<file path="config.mk">
export PLATFORM = ihp-sg13g2
export DESIGN_NAME = bch_encoder_serial_flat
export DESIGN_NICKNAME = d
export VERILOG_FILES = /design/src/rtl/bch_encoder_serial_if.sv /design/src/rtl/bch_encoder_serial.sv /design/src/flat_wrapper.sv
export SDC_FILE = /design/constraint.sdc
export NUM_CORES = 1
export LEC_CHECK = 0
export BUFFER_PORTS_ARGS = -buffer_cell sg13g2_buf_2
export CAP_MARGIN = 30
export CORE_MARGIN = 17
export CORE_UTILIZATION = 51
export DETAILED_ROUTE_END_ITERATION = 16
export GPL_TIMING_DRIVEN = 0
export PLACE_DENSITY = 0.76
export SLEW_MARGIN = 15
export SYNTH_ARGS = -nofsm -noshare
export SYNTH_HDL_FRONTEND = slang
export SYNTH_SLANG_ARGS = --single-unit
</file>
<file path="constraint.sdc">
create_clock -name clk -period 1 [get_ports clk]
set_input_delay 0 -clock clk [delete_from_list [all_inputs] [get_ports clk]]
set_output_delay 0 -clock clk [all_outputs]
set_load 0.05 [all_outputs]
</file>
<file path="src/rtl/bch_encoder_serial_if.sv">
// Handshake bundle for the serial BCH(15,7) encoder: message in, serial
// codeword bits out, plus the parallel codeword report.
interface bch_encoder_serial_if #(
    parameter int N = 15,
    parameter int K = 7
);
    logic         in_valid;
    logic         in_ready;
    logic [K-1:0] in_data;
    logic         out_valid;
    logic         out_ready;
    logic         out_bit;
    logic         out_last;
    logic [N-1:0] cw_data;
    logic         cw_valid;

    modport master (
        output in_valid, in_data, out_ready,
        input  in_ready, out_valid, out_bit, out_last, cw_data, cw_valid
    );

    modport slave (
        input  in_valid, in_data, out_ready,
        output in_ready, out_valid, out_bit, out_last, cw_data, cw_valid
    );
endinterface

</file>
<file path="src/rtl/bch_encoder_serial.sv">
// Systematic serial BCH(15,7) encoder: streams the message MSB first, then the
// 8 parity bits produced by an LFSR dividing m(x)*x^8 by g(x).
module bch_encoder_serial #(
    parameter int              N        = 15,
    parameter int              K        = 7,
    parameter logic [N-K:0]    GEN_POLY = 9'h1D1
) (
    input  logic               clk,
    input  logic               rst,
    bch_encoder_serial_if.slave bus
);
    localparam int P  = N - K;
    localparam int CW = $clog2((P > K) ? P : K);

    typedef enum logic [1:0] {IDLE, MSG, PAR} state_t;

    state_t         state;
    logic [CW-1:0]  cnt;
    logic [K-1:0]   msg;
    logic [P-1:0]   par;
    logic [P-1:0]   par_snap;
    logic           fb;
    logic [P-1:0]   par_next;
    logic [CW-1:0]  next_idx;

    // Feedback uses the bit currently on the wire, so the LFSR step and the
    // transmitted bit always agree, even across stalls.
    assign fb       = bus.out_bit ^ par[P-1];
    assign par_next = {par[P-2:0], 1'b0} ^ ({P{fb}} & GEN_POLY[P-1:0]);
    assign next_idx = CW'(K - 2) - cnt;

    always_ff @(posedge clk or posedge rst) begin
        if (rst) begin
            state         <= IDLE;
            cnt           <= '0;
            msg           <= '0;
            par           <= '0;
            par_snap      <= '0;
            bus.in_ready  <= 1'b1;
            bus.out_valid <= 1'b0;
            bus.out_bit   <= 1'b0;
            bus.out_last  <= 1'b0;
            bus.cw_data   <= '0;
            bus.cw_valid  <= 1'b0;
        end else begin
            bus.cw_valid <= 1'b0;
            case (state)
                IDLE: begin
                    if (bus.in_valid) begin
                        state         <= MSG;
                        msg           <= bus.in_data;
                        par           <= '0;
                        cnt           <= '0;
                        bus.in_ready  <= 1'b0;
                        bus.out_valid <= 1'b1;
                        bus.out_bit   <= bus.in_data[K-1];
                        bus.out_last  <= 1'b0;
                    end
                end
                MSG: begin
                    if (bus.out_ready) begin
                        par <= par_next;
                        if (cnt == CW'(K - 1)) begin
                            state       <= PAR;
                            cnt         <= '0;
                            par_snap    <= par_next;
                            bus.out_bit <= par_next[P-1];
                        end else begin
                            cnt         <= cnt + 1'b1;
                            bus.out_bit <= msg[next_idx];
                        end
                    end
                end
                PAR: begin
                    // Parity drains MSB first; the snapshot keeps the full
                    // remainder for the parallel codeword report.
                    if (bus.out_ready) begin
                        par <= {par[P-2:0], 1'b0};
                        if (cnt == CW'(P - 1)) begin
                            state         <= IDLE;
                            cnt           <= '0;
                            bus.cw_data   <= {msg, par_snap};
                            bus.cw_valid  <= 1'b1;
                            bus.in_ready  <= 1'b1;
                            bus.out_valid <= 1'b0;
                            bus.out_bit   <= 1'b0;
                            bus.out_last  <= 1'b0;
                        end else begin
                            cnt          <= cnt + 1'b1;
                            bus.out_bit  <= par[P-2];
                            bus.out_last <= (cnt == CW'(P - 2));
                        end
                    end
                end
                default: begin
                    state         <= IDLE;
                    bus.in_ready  <= 1'b1;
                    bus.out_valid <= 1'b0;
                end
            endcase
        end
    end
endmodule

</file>
<file path="src/flat_wrapper.sv">
// flat-port wrapper written by rule: the top's interface ports become plain ports
module bch_encoder_serial_flat 
#(
    parameter int              N        = 15,
    parameter int              K        = 7,
    parameter logic [N-K:0]    GEN_POLY = 9'h1D1
)
  (clk, rst, bus_in_valid, bus_in_data, bus_out_ready, bus_in_ready, bus_out_valid, bus_out_bit, bus_out_last, bus_cw_data, bus_cw_valid);
  bch_encoder_serial_if #(.N(N), .K(K)) bus_i ();
  input  logic clk;
  input  logic rst;
  input wire logic [$bits(bus_i.in_valid)-1:0] bus_in_valid;
  input wire logic [$bits(bus_i.in_data)-1:0] bus_in_data;
  input wire logic [$bits(bus_i.out_ready)-1:0] bus_out_ready;
  output wire logic [$bits(bus_i.in_ready)-1:0] bus_in_ready;
  output wire logic [$bits(bus_i.out_valid)-1:0] bus_out_valid;
  output wire logic [$bits(bus_i.out_bit)-1:0] bus_out_bit;
  output wire logic [$bits(bus_i.out_last)-1:0] bus_out_last;
  output wire logic [$bits(bus_i.cw_data)-1:0] bus_cw_data;
  output wire logic [$bits(bus_i.cw_valid)-1:0] bus_cw_valid;
  assign bus_i.in_valid = bus_in_valid;
  assign bus_i.in_data = bus_in_data;
  assign bus_i.out_ready = bus_out_ready;
  assign bus_in_ready = bus_i.in_ready;
  assign bus_out_valid = bus_i.out_valid;
  assign bus_out_bit = bus_i.out_bit;
  assign bus_out_last = bus_i.out_last;
  assign bus_cw_data = bus_i.cw_data;
  assign bus_cw_valid = bus_i.cw_valid;
  bch_encoder_serial #(.N(N), .K(K), .GEN_POLY(GEN_POLY)) u_core (.clk(clk), .rst(rst), .bus(bus_i));
endmodule
</file>
==> results of run 1 <==
-- cells in the mapped netlist --
library cell	number
a221oi_1	3
nor2_2	1
nor2b_2	1
o21ai_1	19
inv_1	12
buf_2	4
nand2b_1	1
nand3_1	3
buf_4	1
nor2_1	11
a21o_1	4
and2_1	2
mux4_1	1
buf_8	5
nor3_1	3
a22oi_1	4
nand2_1	19
dfrbpq_1	48
or2_1	1
xnor2_1	4
a21oi_1	8
mux2_1	29
mux2_2	1
-- layer usage --
metal   share of wire, %  routed length (microns)  track usage [%]  vias up
Metal2                54                     3836            17.17      714
Metal1                 -                        -                -      873
Metal5                 0                        0                0        -
Metal3                43                     3041            11.24       33
Metal4               2.6                      184           0.1286        0
-- how the worst max path moves through the flow --
stage / start / to / depth (start not counted)
finish: u_core.cnt[1]$_DFFE_PP0P_ / u_core.bus.cw_data[6]$_DFFE_PP0P_ / 8
global route: u_core.cnt[1]$_DFFE_PP0P_ / u_core.bus.cw_data[10]$_DFFE_PP0P_ / 8
CTS: u_core.cnt[2]$_DFFE_PP0P_ / u_core.bus.cw_data[10]$_DFFE_PP0P_ / 9
detailed placement: u_core.cnt[2]$_DFFE_PP0P_ / u_core.bus.cw_data[5]$_DFFE_PP0P_ / 9
global placement: u_core.cnt[1]$_DFFE_PP0P_ / u_core.bus.cw_data[11]$_DFFE_PP0P_ / 6
floorplan: u_core.bus.out_bit$_DFFE_PP0P_ / u_core.bus.out_bit$_DFFE_PP0P_ / 5
-- flip-flops by register name, summed over array words and instances (netlist names) --
| name | cells |
|---|---|
| u_core.bus.cw_valid | 1 |
| u_core.bus.out_valid | 1 |
| u_core.msg | 7 |
| u_core.cnt | 3 |
| u_core.bus.out_bit | 1 |
| u_core.bus.cw_data | 15 |
| u_core.bus.out_last | 1 |
| u_core.bus.in_ready | 1 |
| u_core.state | 2 |
| u_core.par | 8 |
| u_core.par_snap | 8 |
-- power by group --
| group | switching (mW) | total [mW] | internal, mW |
|---|---|---|---|
| Clock | 0.427 | 0.837 | 0.409 |
| Combinational | 0.963 | 1.96 | 0.998 |
| Sequential | 0.246 | 3.63 | 3.39 |
-- cells by family after synthesis --
group | synth area share [%]
buffers and inverters | 5.937
xor gates and xnor gates | 1.473
DFF | 59.64
AOI/OAI and AO/OA | 9.707
muxes | 14.82
and+or+nand+nor | 8.422
-- through the flow --
stage	power (mW)	hold slack, ps	instances	area, sq um	setup slack, ps
final	6.431	56.03	283	5180	-95.12
after global routing	6.745	41.75	283	5180	-151.6
after CTS	6.353	37.09	282	5153	-117.2
after detailed placement	5.121	187.2	229	4342	-555.6
after global placement	5.048	188.8	215	4240	-114.2
after floorplan	4.740	95.57	185	3968	-33.81
-- area by class of cell --
class / count / area (sq um)
fillers: 304 / 2085
multi-input cells: 115 / 1412
inverters: 12 / 68.95
repair buffers: 85 / 1011
flip-flops and latches: 48 / 2359
clock buffers: 16 / 181.4
plain buffers: 7 / 148.8
-- tightest hold or removal path, cell delays in order --
cell and delay, ps:
buf_2 80, inv_1 40, a22oi_1 80, o21ai_1 70
-- what timing repair did --
item                                    in CTS  in global routing
gates resized for setup                     40                 15
endpoints found under the setup margin      44                 43
endpoints found under the hold margin        8                  0
setup buffers                               33                  6
pin swaps                                   22                  7
hold buffers                                 8                  0
==> metrics.cfg, run 1 <==
[finish]
final_util_pct=71.30
synthToLayoutAreaGrowth_pct=31.39
drive_above_1_share_pct=29.68
final_common_cell=dfrbpq_1
nets=289
diodes=0
mostFrequentLayoutCells=44 x dfrbpq_1, 38 x buf_1, 37 x buf_2, 29 x mux2_1, 19 x o21ai_1

[clock_tree]
cts_tree=built
ctsHtreeMaxLevel=3
insertion_delay_ps=230
clockRootBuffer=buf_4
cts_buffer_depth=2
cts_buffers=9
clock-sinks=48
cts.clk_slew.worst_paths_ps=50

[route]
drt-initial-drc-count=66
wl_mm=7.062
viasPerCell=5.724
postRouteAntennaNets=0
drt_pre_antenna_iters=5
wl_per_cell_microns=24.95
drc=0
num_vias=1620

[placement]
numPortBuffers=30
gp_congestion=0.4864
place_hpwl_mm=4.585

[hold_path]
hold_depth=4
hold_path.class=in -> reg
hold_path_end=u_core.bus.out_last$_DFFE_PP0P_
hold_start=bus_out_ready

[logic_synthesis]
syn_inst=185
yosysTopAreaCell=dfrbpq_1
ys_ff_latch=48
syn_nets=196
yosys-top-cells-area=dfrbpq_1 60%, mux2_1 13%, o21ai_1 4.4%
yosys_warnings=1
synthDistinctLibCells=23
synth_top_cell_area_share_pct=59.64
ys_seq_area_share_pct=59.64
syn_area_sq_um=3943
avgSynthCellArea_sq_um=21.31

[worst_setup_path]
startpoint_type=flip-flop
rr_worst_depth=8
crit_type=reg -> reg
crit_path_max_fanout=8
cpMostUsedCell=buf_16
r2r_setup_slack_ps=-100
endpoint_kind=flip-flop
worstPathCellList=nand3_1 > buf_1 > nor2_2 > and2_1 > buf_8 > buf_16 > buf_16 > mux2_1
cp.required_ps=1120
worst_path_largest_cell_delay_ps=210
crit_slowest_cell=dfrbpq_2
r2r_end=u_core.bus.cw_data[6]$_DFFE_PP0P_
r2r-start=u_core.cnt[1]$_DFFE_PP0P_
crit_family=buffers and inverters
critPathArrivalTime_ps=1210
path_buf_inv=4

[timing]
setup_viol=28
skew_ps=7.391
finalCritPeriodShare_pct=109.5
rsz0062_at_grt=yes
tightest_slew_ps=242.6
drv_slew=0
fmax_ghz=0.9131
finalSetupTns_ps=-1634
min_period_ps=1095
timing.final.ws_setup_ps=-95.12
drv_fanout=0
slew_headroom_pct=90.32
finalHoldViolations=0

[floorplan]
start_util_pct=54.27
die_y_microns=121.9
fp.dieW_microns=121.9
core_sq_um=7265
fp-row-count=22
nWellTaps=0
die_area_sq_um=14870
io_pins=31

[global_routing]
grt_max_degree=9
antenna_found_initial=0
grt_pass1_wl_mm=10.97
grtUsageTotal_pct=6.959
grt_pass1_vias=1709
grt-ovfl-total=0

[outcome]
violations=setup timing
status=finished with violations

[power_and_ir_drop]
p_leak_nw=177.1
powerDensity_nw_per_um2=1242
peakVddDrop_v=0.005229

[run]
maxCapViolCount=0

Power figures use the tool's default switching activity.
==> run 2, diff against run 1 <==
--- a/config.mk
+++ b/config.mk
@@ -5,13 +5,14 @@
 export SDC_FILE = /design/constraint.sdc
 export NUM_CORES = 1
 export LEC_CHECK = 0
+export ABC_AREA = 1
 export BUFFER_PORTS_ARGS = -buffer_cell sg13g2_buf_2
 export CAP_MARGIN = 30
 export CORE_MARGIN = 17
-export CORE_UTILIZATION = 51
+export CORE_UTILIZATION = 40
 export DETAILED_ROUTE_END_ITERATION = 16
 export GPL_TIMING_DRIVEN = 0
-export PLACE_DENSITY = 0.76
+export PLACE_DENSITY = 0.62
 export SLEW_MARGIN = 15
 export SYNTH_ARGS = -nofsm -noshare
 export SYNTH_HDL_FRONTEND = slang
==> metrics.cfg, run 2 <==
[finish]
drive_above_1_share_pct=32.71  ; +3.0 points
nets=334  ; +16%
final_area_sq_um=5175  ; -0.11%
final_common_cell=dfrbpq_1
top_regs=u_core.bus.cw_data (15), u_core.par (8), u_core.par_snap (8)
mostFrequentLayoutCells=43 x dfrbpq_1, 38 x buf_2, 31 x buf_1, 25 x inv_1, 24 x nor2_1
diodes=0  ; unchanged
synthToLayoutAreaGrowth_pct=29.81
largest_register_ffs=15  ; unchanged
top_register=u_core.bus.cw_data
final_cells=321  ; +13%

[worst_setup_path]
endpoint_kind=flip-flop
r2r-start=u_core.state[1]$_DFFE_PP0P_
crit_end=u_core.par[2]$_DFFE_PP0P_
r2r_end=u_core.par[2]$_DFFE_PP0P_
cp.required_ps=1100  ; -20 ps
crit_type=reg -> reg
r2r_setup_slack_ps=8  ; +100 ps
crit_path_max_fanout=8  ; unchanged
startpoint_type=flip-flop
setup.worst_path.start=u_core.state[1]$_DFFE_PP0P_
critPathArrivalTime_ps=1100  ; -110 ps
rr_worst_depth=10  ; +2

[timing]
drv_slew=0  ; unchanged
setup_viol=0  ; -100%
finalCritPeriodShare_pct=99.22  ; -10 points
slew_headroom_pct=90.58  ; +0.25 points
finalHoldViolations=0  ; unchanged
min_period_ps=992.2  ; -102.9 ps
rsz0062_at_grt=yes
skew_ps=11.82  ; +4.434 ps
fmax_ghz=1.008  ; +10%
holdWs_ps=72.80  ; +16.77 ps
drv_fanout=0  ; unchanged
tightest_slew_ps=236.3  ; -6.340 ps

[global_routing]
antenna_found_initial=0  ; unchanged
grt_pass1_vias=1914  ; +12%
grt_pass1_wl_mm=11.75  ; +7.1%
grt-ovfl-total=0  ; unchanged
grtUsageTotal_pct=5.984  ; -0.97 points
grt_max_degree=9  ; unchanged

[floorplan]
fp.dieW_microns=133.8  ; +9.8%
die_area_sq_um=17910  ; +20%
core_sq_um=9390  ; +29%
die_y_microns=133.8  ; +9.8%
nWellTaps=0  ; unchanged
fp-row-count=25  ; +14%
start_util_pct=42.45  ; -12 points
io_pins=31  ; unchanged

[placement]
numPortBuffers=30  ; unchanged
dp.cells=273  ; +19%
placed_cell_area_sq_um=4369  ; +0.63%
place_hpwl_mm=5.166  ; +13%
gp_congestion=0.4544  ; -6.6%

[logic_synthesis]
synthDistinctLibCells=24  ; +4.3%
yosysTopAreaCell=dfrbpq_1
syn_area_sq_um=3986  ; +1.1%
synthTopCellsByCount=48 x dfrbpq_1, 30 x inv_1, 26 x a21oi_1, 26 x nand2_1, 25 x nor2_1
syn_nets=239  ; +22%
ys_seq_area_share_pct=58.99  ; -0.65 points
ys.flop_type=dfrbpq_1
ys_ff_latch=48  ; unchanged
synth_top_cell_area_share_pct=58.99  ; -0.65 points
yosys_warnings=1  ; unchanged
syn_inst=228  ; +23%
yosysMostFrequentCell=dfrbpq_1
avgSynthCellArea_sq_um=17.48  ; -18%
yosys-top-cells-area=dfrbpq_1 59%, a21oi_1 5.9%, o21ai_1 5.0%

[clock_tree]
cts_tree=built
clockRootBuffer=buf_4
cts_buffers=9  ; unchanged
ctsHtreeMaxLevel=3  ; unchanged
insertion_delay_ps=240  ; about the same
clock-sinks=48  ; unchanged
cts.clk_slew.worst_paths_ps=50  ; about the same
cts_buffer_depth=2  ; unchanged

[power_and_ir_drop]
peakVddDrop_v=0.01181  ; +130%
power_mw=6.170  ; -4.1%
powerDensity_nw_per_um2=1192  ; -4.0%
p_leak_nw=304.6  ; +72%

[route]
viasPerCell=5.657  ; -1.2%
postRouteAntennaNets=0  ; unchanged
num_vias=1816  ; +12%
drt_pre_antenna_iters=4  ; -1
drc=0  ; unchanged
wl_per_cell_microns=23.24  ; -6.9%
wl_mm=7.459  ; +5.6%
drt-initial-drc-count=94  ; +42%

[hold_path]
hold_path.class=in -> reg

[run]
maxCapViolCount=0  ; unchanged

[outcome]
status=complete, no violations

## run 2: cell types whose count changed after synthesis, sizes merged, moves of 3 or more
cell / before / now
a21oi: 8 / 26
inv: 12 / 34
a21o: 4 / 1
a221oi: 3 / 0
nand3: 3 / 14
mux2: 30 / 3
o21ai: 19 / 22
nor2: 12 / 31
nand2: 19 / 30
## run 2: worst min-delay path by stage
stage                   startpoint                          end  slack (ps)  cells after the start
finish               bus_out_ready  u_core.state[1]$_DFFE_PP0P_          70                      3
global route         bus_out_ready  u_core.state[1]$_DFFE_PP0P_          70                      3
CTS                  bus_out_ready  u_core.state[1]$_DFFE_PP0P_          70                      3
detailed placement  bus_in_data[1]    u_core.msg[1]$_DFFE_PP0P_         180                      3
global placement    bus_in_data[5]    u_core.msg[5]$_DFFE_PP0P_         180                      3
floorplan           bus_in_data[1]    u_core.msg[1]$_DFFE_PP0P_         110                      2
## run 2: critical path, stage by stage (launching register included)
cell      delay [ps]
dfrbpq_2         210
inv_4             30
nor2_2            70
nand2_2           70
buf_1             80
nand3_1           50
buf_8            100
buf_16            70
buf_16            60
nand3_1           70
o21ai_1           50
## run 2: per-stage QoR
stage | utilization [%] | setup WS, ps | setup TNS, ps
2_1_floorplan | - | 44.14 | 0
3_3_place_gp | 45.37 | 24.03 | 0
3_5_place_dp | 46.53 | -428.5 | -8053
4_1_cts | 52.08 | 0.9466 | 0
5_1_grt | 55.11 | -48.57 | -387.0
6_report | 55.11 | 7.783 | 0
## run 2: area by class of cell
type	instances	area [sq um]
sequential	48	2361
clock buffer	9	130.6
buffer	8	206.8
timing repair buffer	84	929.0
multi-input combinational	138	1321
fill	502	4215
inverter	34	226.8
## run 2: where the power goes
group          switching (mW)  internal (mW)
Combinational            1.09          0.840
Clock                   0.417          0.331
Sequential              0.193           3.30
Total                    1.70           4.47
## run 2: cell families (layout without fill, tap and decap cells)
logic type | Yosys count | count (layout) | synth area share, %
xor+xnor | 2 | 2 | 0.7283
compound gates | 53 | 53 | 12.33
flops | 48 | 48 | 58.99
mux | 3 | 3 | 1.366
simple gates | 80 | 80 | 16.57
buf+inv | 42 | 135 | 10.01
## run 2: per-layer routing
metal	up-vias	track usage, %	routed length [microns]
Metal3	52	9.610	3229
Metal1	969	-	-
Metal4	0	0.1310	287
Metal2	795	14.80	3942
Metal5	-	0	0
## run 2: what timing repair did
action | 4_1_cts | 5_1_grt
endpoints found under the hold margin | 8 | 0
gates resized for setup | 25 | 35
hold buffers | 8 | 0
setup buffers | 19 | 12
setup endpoints to repair | 31 | 46
pin swaps | 10 | 15
==> run 3, diff against run 2 <==
--- a/config.mk
+++ b/config.mk
@@ -5,7 +5,6 @@
 export SDC_FILE = /design/constraint.sdc
 export NUM_CORES = 1
 export LEC_CHECK = 0
-export ABC_AREA = 1
 export BUFFER_PORTS_ARGS = -buffer_cell sg13g2_buf_2
 export CAP_MARGIN = 30
 export CORE_MARGIN = 17
==> metrics.cfg, run 3 (synthesis results as in run 1) <==
[clock_tree]
clockRootBuffer=buf_4
ctsHtreeMaxLevel=3  ; unchanged
clock-sinks=48  ; unchanged
cts_buffers=9  ; unchanged
cts.clk_slew.worst_paths_ps=50  ; about the same
cts_buffer_depth=2  ; unchanged
cts_tree=built
insertion_delay_ps=240  ; about the same

[floorplan]
nWellTaps=0  ; unchanged
io_pins=31  ; unchanged
die_y_microns=133.3  ; -0.41%
die_area_sq_um=17760  ; -0.81%
fp-row-count=25  ; unchanged
start_util_pct=42.19  ; -0.26 points
core_sq_um=9344  ; -0.48%
fp.dieW_microns=133.3  ; -0.41%

[timing]
timing.final.ws_setup_ps=-116.0  ; -123.8 ps
finalSetupTns_ps=-1915  ; -1915 ps
holdWs_ps=30.29  ; -42.51 ps
tightest_slew_ps=234.5  ; -1.764 ps
finalHoldViolations=0  ; unchanged
fmax_ghz=0.8960  ; -11%
min_period_ps=1116  ; +123.8 ps
skew_ps=8.845  ; -2.980 ps
slew_headroom_pct=90.65  ; about the same
setup_viol=26  ; +26
drv_fanout=0  ; unchanged
finalCritPeriodShare_pct=111.6  ; +12 points
drv_slew=0  ; unchanged
rsz0062_at_grt=yes

[finish]
drive_above_1_share_pct=29.58  ; -3.1 points
top_regs=u_core.bus.cw_data (15), u_core.par (8), u_core.par_snap (8)
top_register=u_core.bus.cw_data
fillers=508  ; +1.2%
multi_input_area_sq_um=1408  ; +6.6%
mostFrequentLayoutCells=42 x dfrbpq_1, 41 x buf_1, 38 x buf_2, 29 x mux2_1, 19 x o21ai_1
final_area_sq_um=5149  ; -0.49%
final_util_pct=55.11  ; about the same
nets=290  ; -13%
final_cells=284  ; -12%
synthToLayoutAreaGrowth_pct=30.60
largest_register_ffs=15  ; unchanged
diodes=0  ; unchanged
seqCellArea_sq_um=2362  ; about the same
final_common_cell=dfrbpq_1

[global_routing]
grt_max_degree=9  ; unchanged
use_metal2_pct=14.78  ; -0.019 points
grtUsageTotal_pct=5.912  ; -0.072 points
use_metal3_pct=9.483  ; -0.13 points
antenna_found_initial=0  ; unchanged
grt_pass1_vias=1753  ; -8.4%
grt-ovfl-total=0  ; unchanged
metal4_usage_pct=0  ; -0.13 points
top_usage_layer=Metal2
grt_pass1_wl_mm=11.33  ; -3.6%

[route]
drt-initial-drc-count=109  ; +16%
postRouteAntennaNets=0  ; unchanged
wl_per_cell_microns=25.78  ; +11%
drt_pre_antenna_iters=4  ; unchanged
num_vias=1666  ; -8.3%
wl_mm=7.321  ; -1.9%
viasPerCell=5.866  ; +3.7%
drc=0  ; unchanged

[hold_path]
hold_start=bus_in_valid
hold_depth=4  ; +1
hold_path.class=in -> reg
hold_path_end=u_core.bus.out_last$_DFFE_PP0P_

[placement]
placed_cell_area_sq_um=4349  ; -0.46%
numPortBuffers=30  ; unchanged
gp_congestion=0.4824  ; +6.2%
place_hpwl_mm=4.897  ; -5.2%
dp.cells=230  ; -16%

[power_and_ir_drop]
combPwrFrac_pct=29.9  ; -1.4 points
seqPwrFrac_pct=57.0  ; +0.4 points
peakVddDrop_v=0.01051  ; -11%
powerDensity_nw_per_um2=1243  ; +4.3%
p_leak_nw=299.8  ; -1.6%
pwr-share-clk_pct=13.1  ; +1.0 points
p_int_mw=4.775  ; +6.8%
p_sw_share_pct=25.42  ; -2.1 points
switching_power_mw=1.627  ; -4.2%

[worst_setup_path]
crit_family=buffers and inverters
path_buf_inv=4  ; -1
worstPathCellList=nand3_1 > buf_2 > nor2_2 > and2_1 > buf_8 > buf_16 > buf_1 > mux2_1
crit_path_max_fanout=5  ; -3
rr_worst_depth=8  ; -2
crit_type=reg -> reg
crit_slowest_cell=dfrbpq_2
r2r_setup_slack_ps=-120  ; -120 ps
r2r_end=u_core.bus.cw_data[11]$_DFFE_PP0P_
r2r-start=u_core.cnt[1]$_DFFE_PP0P_
endpoint_kind=flip-flop
worst_path_largest_cell_delay_ps=220  ; about the same
cp.required_ps=1120  ; +20 ps
critPathArrivalTime_ps=1240  ; +140 ps
startpoint_type=flip-flop

[run]
maxCapViolCount=0  ; unchanged

[outcome]
violations=setup timing
status=finished with violations

[run 3: through the flow]
step | total power, mW | setup WS, ps
after floorplan | 4.740 | -33.81
after global placement | 5.066 | -123.1
after detailed placement | 5.139 | -529.3
after CTS | 6.178 | -116.9
after global routing | 6.743 | -169.8
final | 6.403 | -116.0
[run 3: worst max path at each step]
stage	start	end	slack (ps)	cells after the start
2_1_floorplan	u_core.bus.out_bit$_DFFE_PP0P_	u_core.bus.out_bit$_DFFE_PP0P_	-30	5
3_3_place_gp	u_core.cnt[1]$_DFFE_PP0P_	u_core.bus.cw_data[3]$_DFFE_PP0P_	-120	6
3_5_place_dp	u_core.cnt[2]$_DFFE_PP0P_	u_core.bus.cw_data[6]$_DFFE_PP0P_	-530	9
4_1_cts	u_core.cnt[2]$_DFFE_PP0P_	u_core.bus.cw_data[3]$_DFFE_PP0P_	-120	9
5_1_grt	u_core.cnt[1]$_DFFE_PP0P_	u_core.bus.cw_data[3]$_DFFE_PP0P_	-170	8
6_report	u_core.cnt[1]$_DFFE_PP0P_	u_core.bus.cw_data[11]$_DFFE_PP0P_	-120	8
[run 3: metal layers]
metal / vias to the layer above / part of all wire, % / wire length [microns]
Metal1: 869 / - / -
Metal2: 754 / 51 / 3718
Metal3: 41 / 46 / 3347
Metal4: 2 / 3.3 / 241
Metal5: - / 0.18 / 13
[run 3: area by class of cell]
type                       instances  share of cell area [%]
clock buffer                      16                   3.524
inverter                          12                   1.339
timing repair buffer              85                   18.57
buffer                             8                   3.347
multi-input combinational        115                   27.34
sequential                        48                   45.88
[run 3: repair_timing]
item | in CTS | in global routing
endpoints found under the hold margin | 7 | 1
hold buffers | 7 | 1
setup endpoints to repair | 42 | 47
gates resized for setup | 29 | 21
setup buffers | 28 | 9
pin swaps | 12 | 12
cloned | 0 | 0
[run 3: tightest hold or removal path, cell delays in order]
cell     delay, ps
buf_2           70
nor2_1          40
o21ai_1         80
o21ai_1         50
[run 3: power groups by stage]
stage               clock network, mW  registers (mW)  logic, mW
finish                          0.842            3.65       1.91
global route                    0.948            3.70       2.10
CTS                             0.870            3.65       1.66
detailed placement                  0            3.66       1.48
global placement                    0            3.65       1.42
floorplan                           0            3.66       1.08
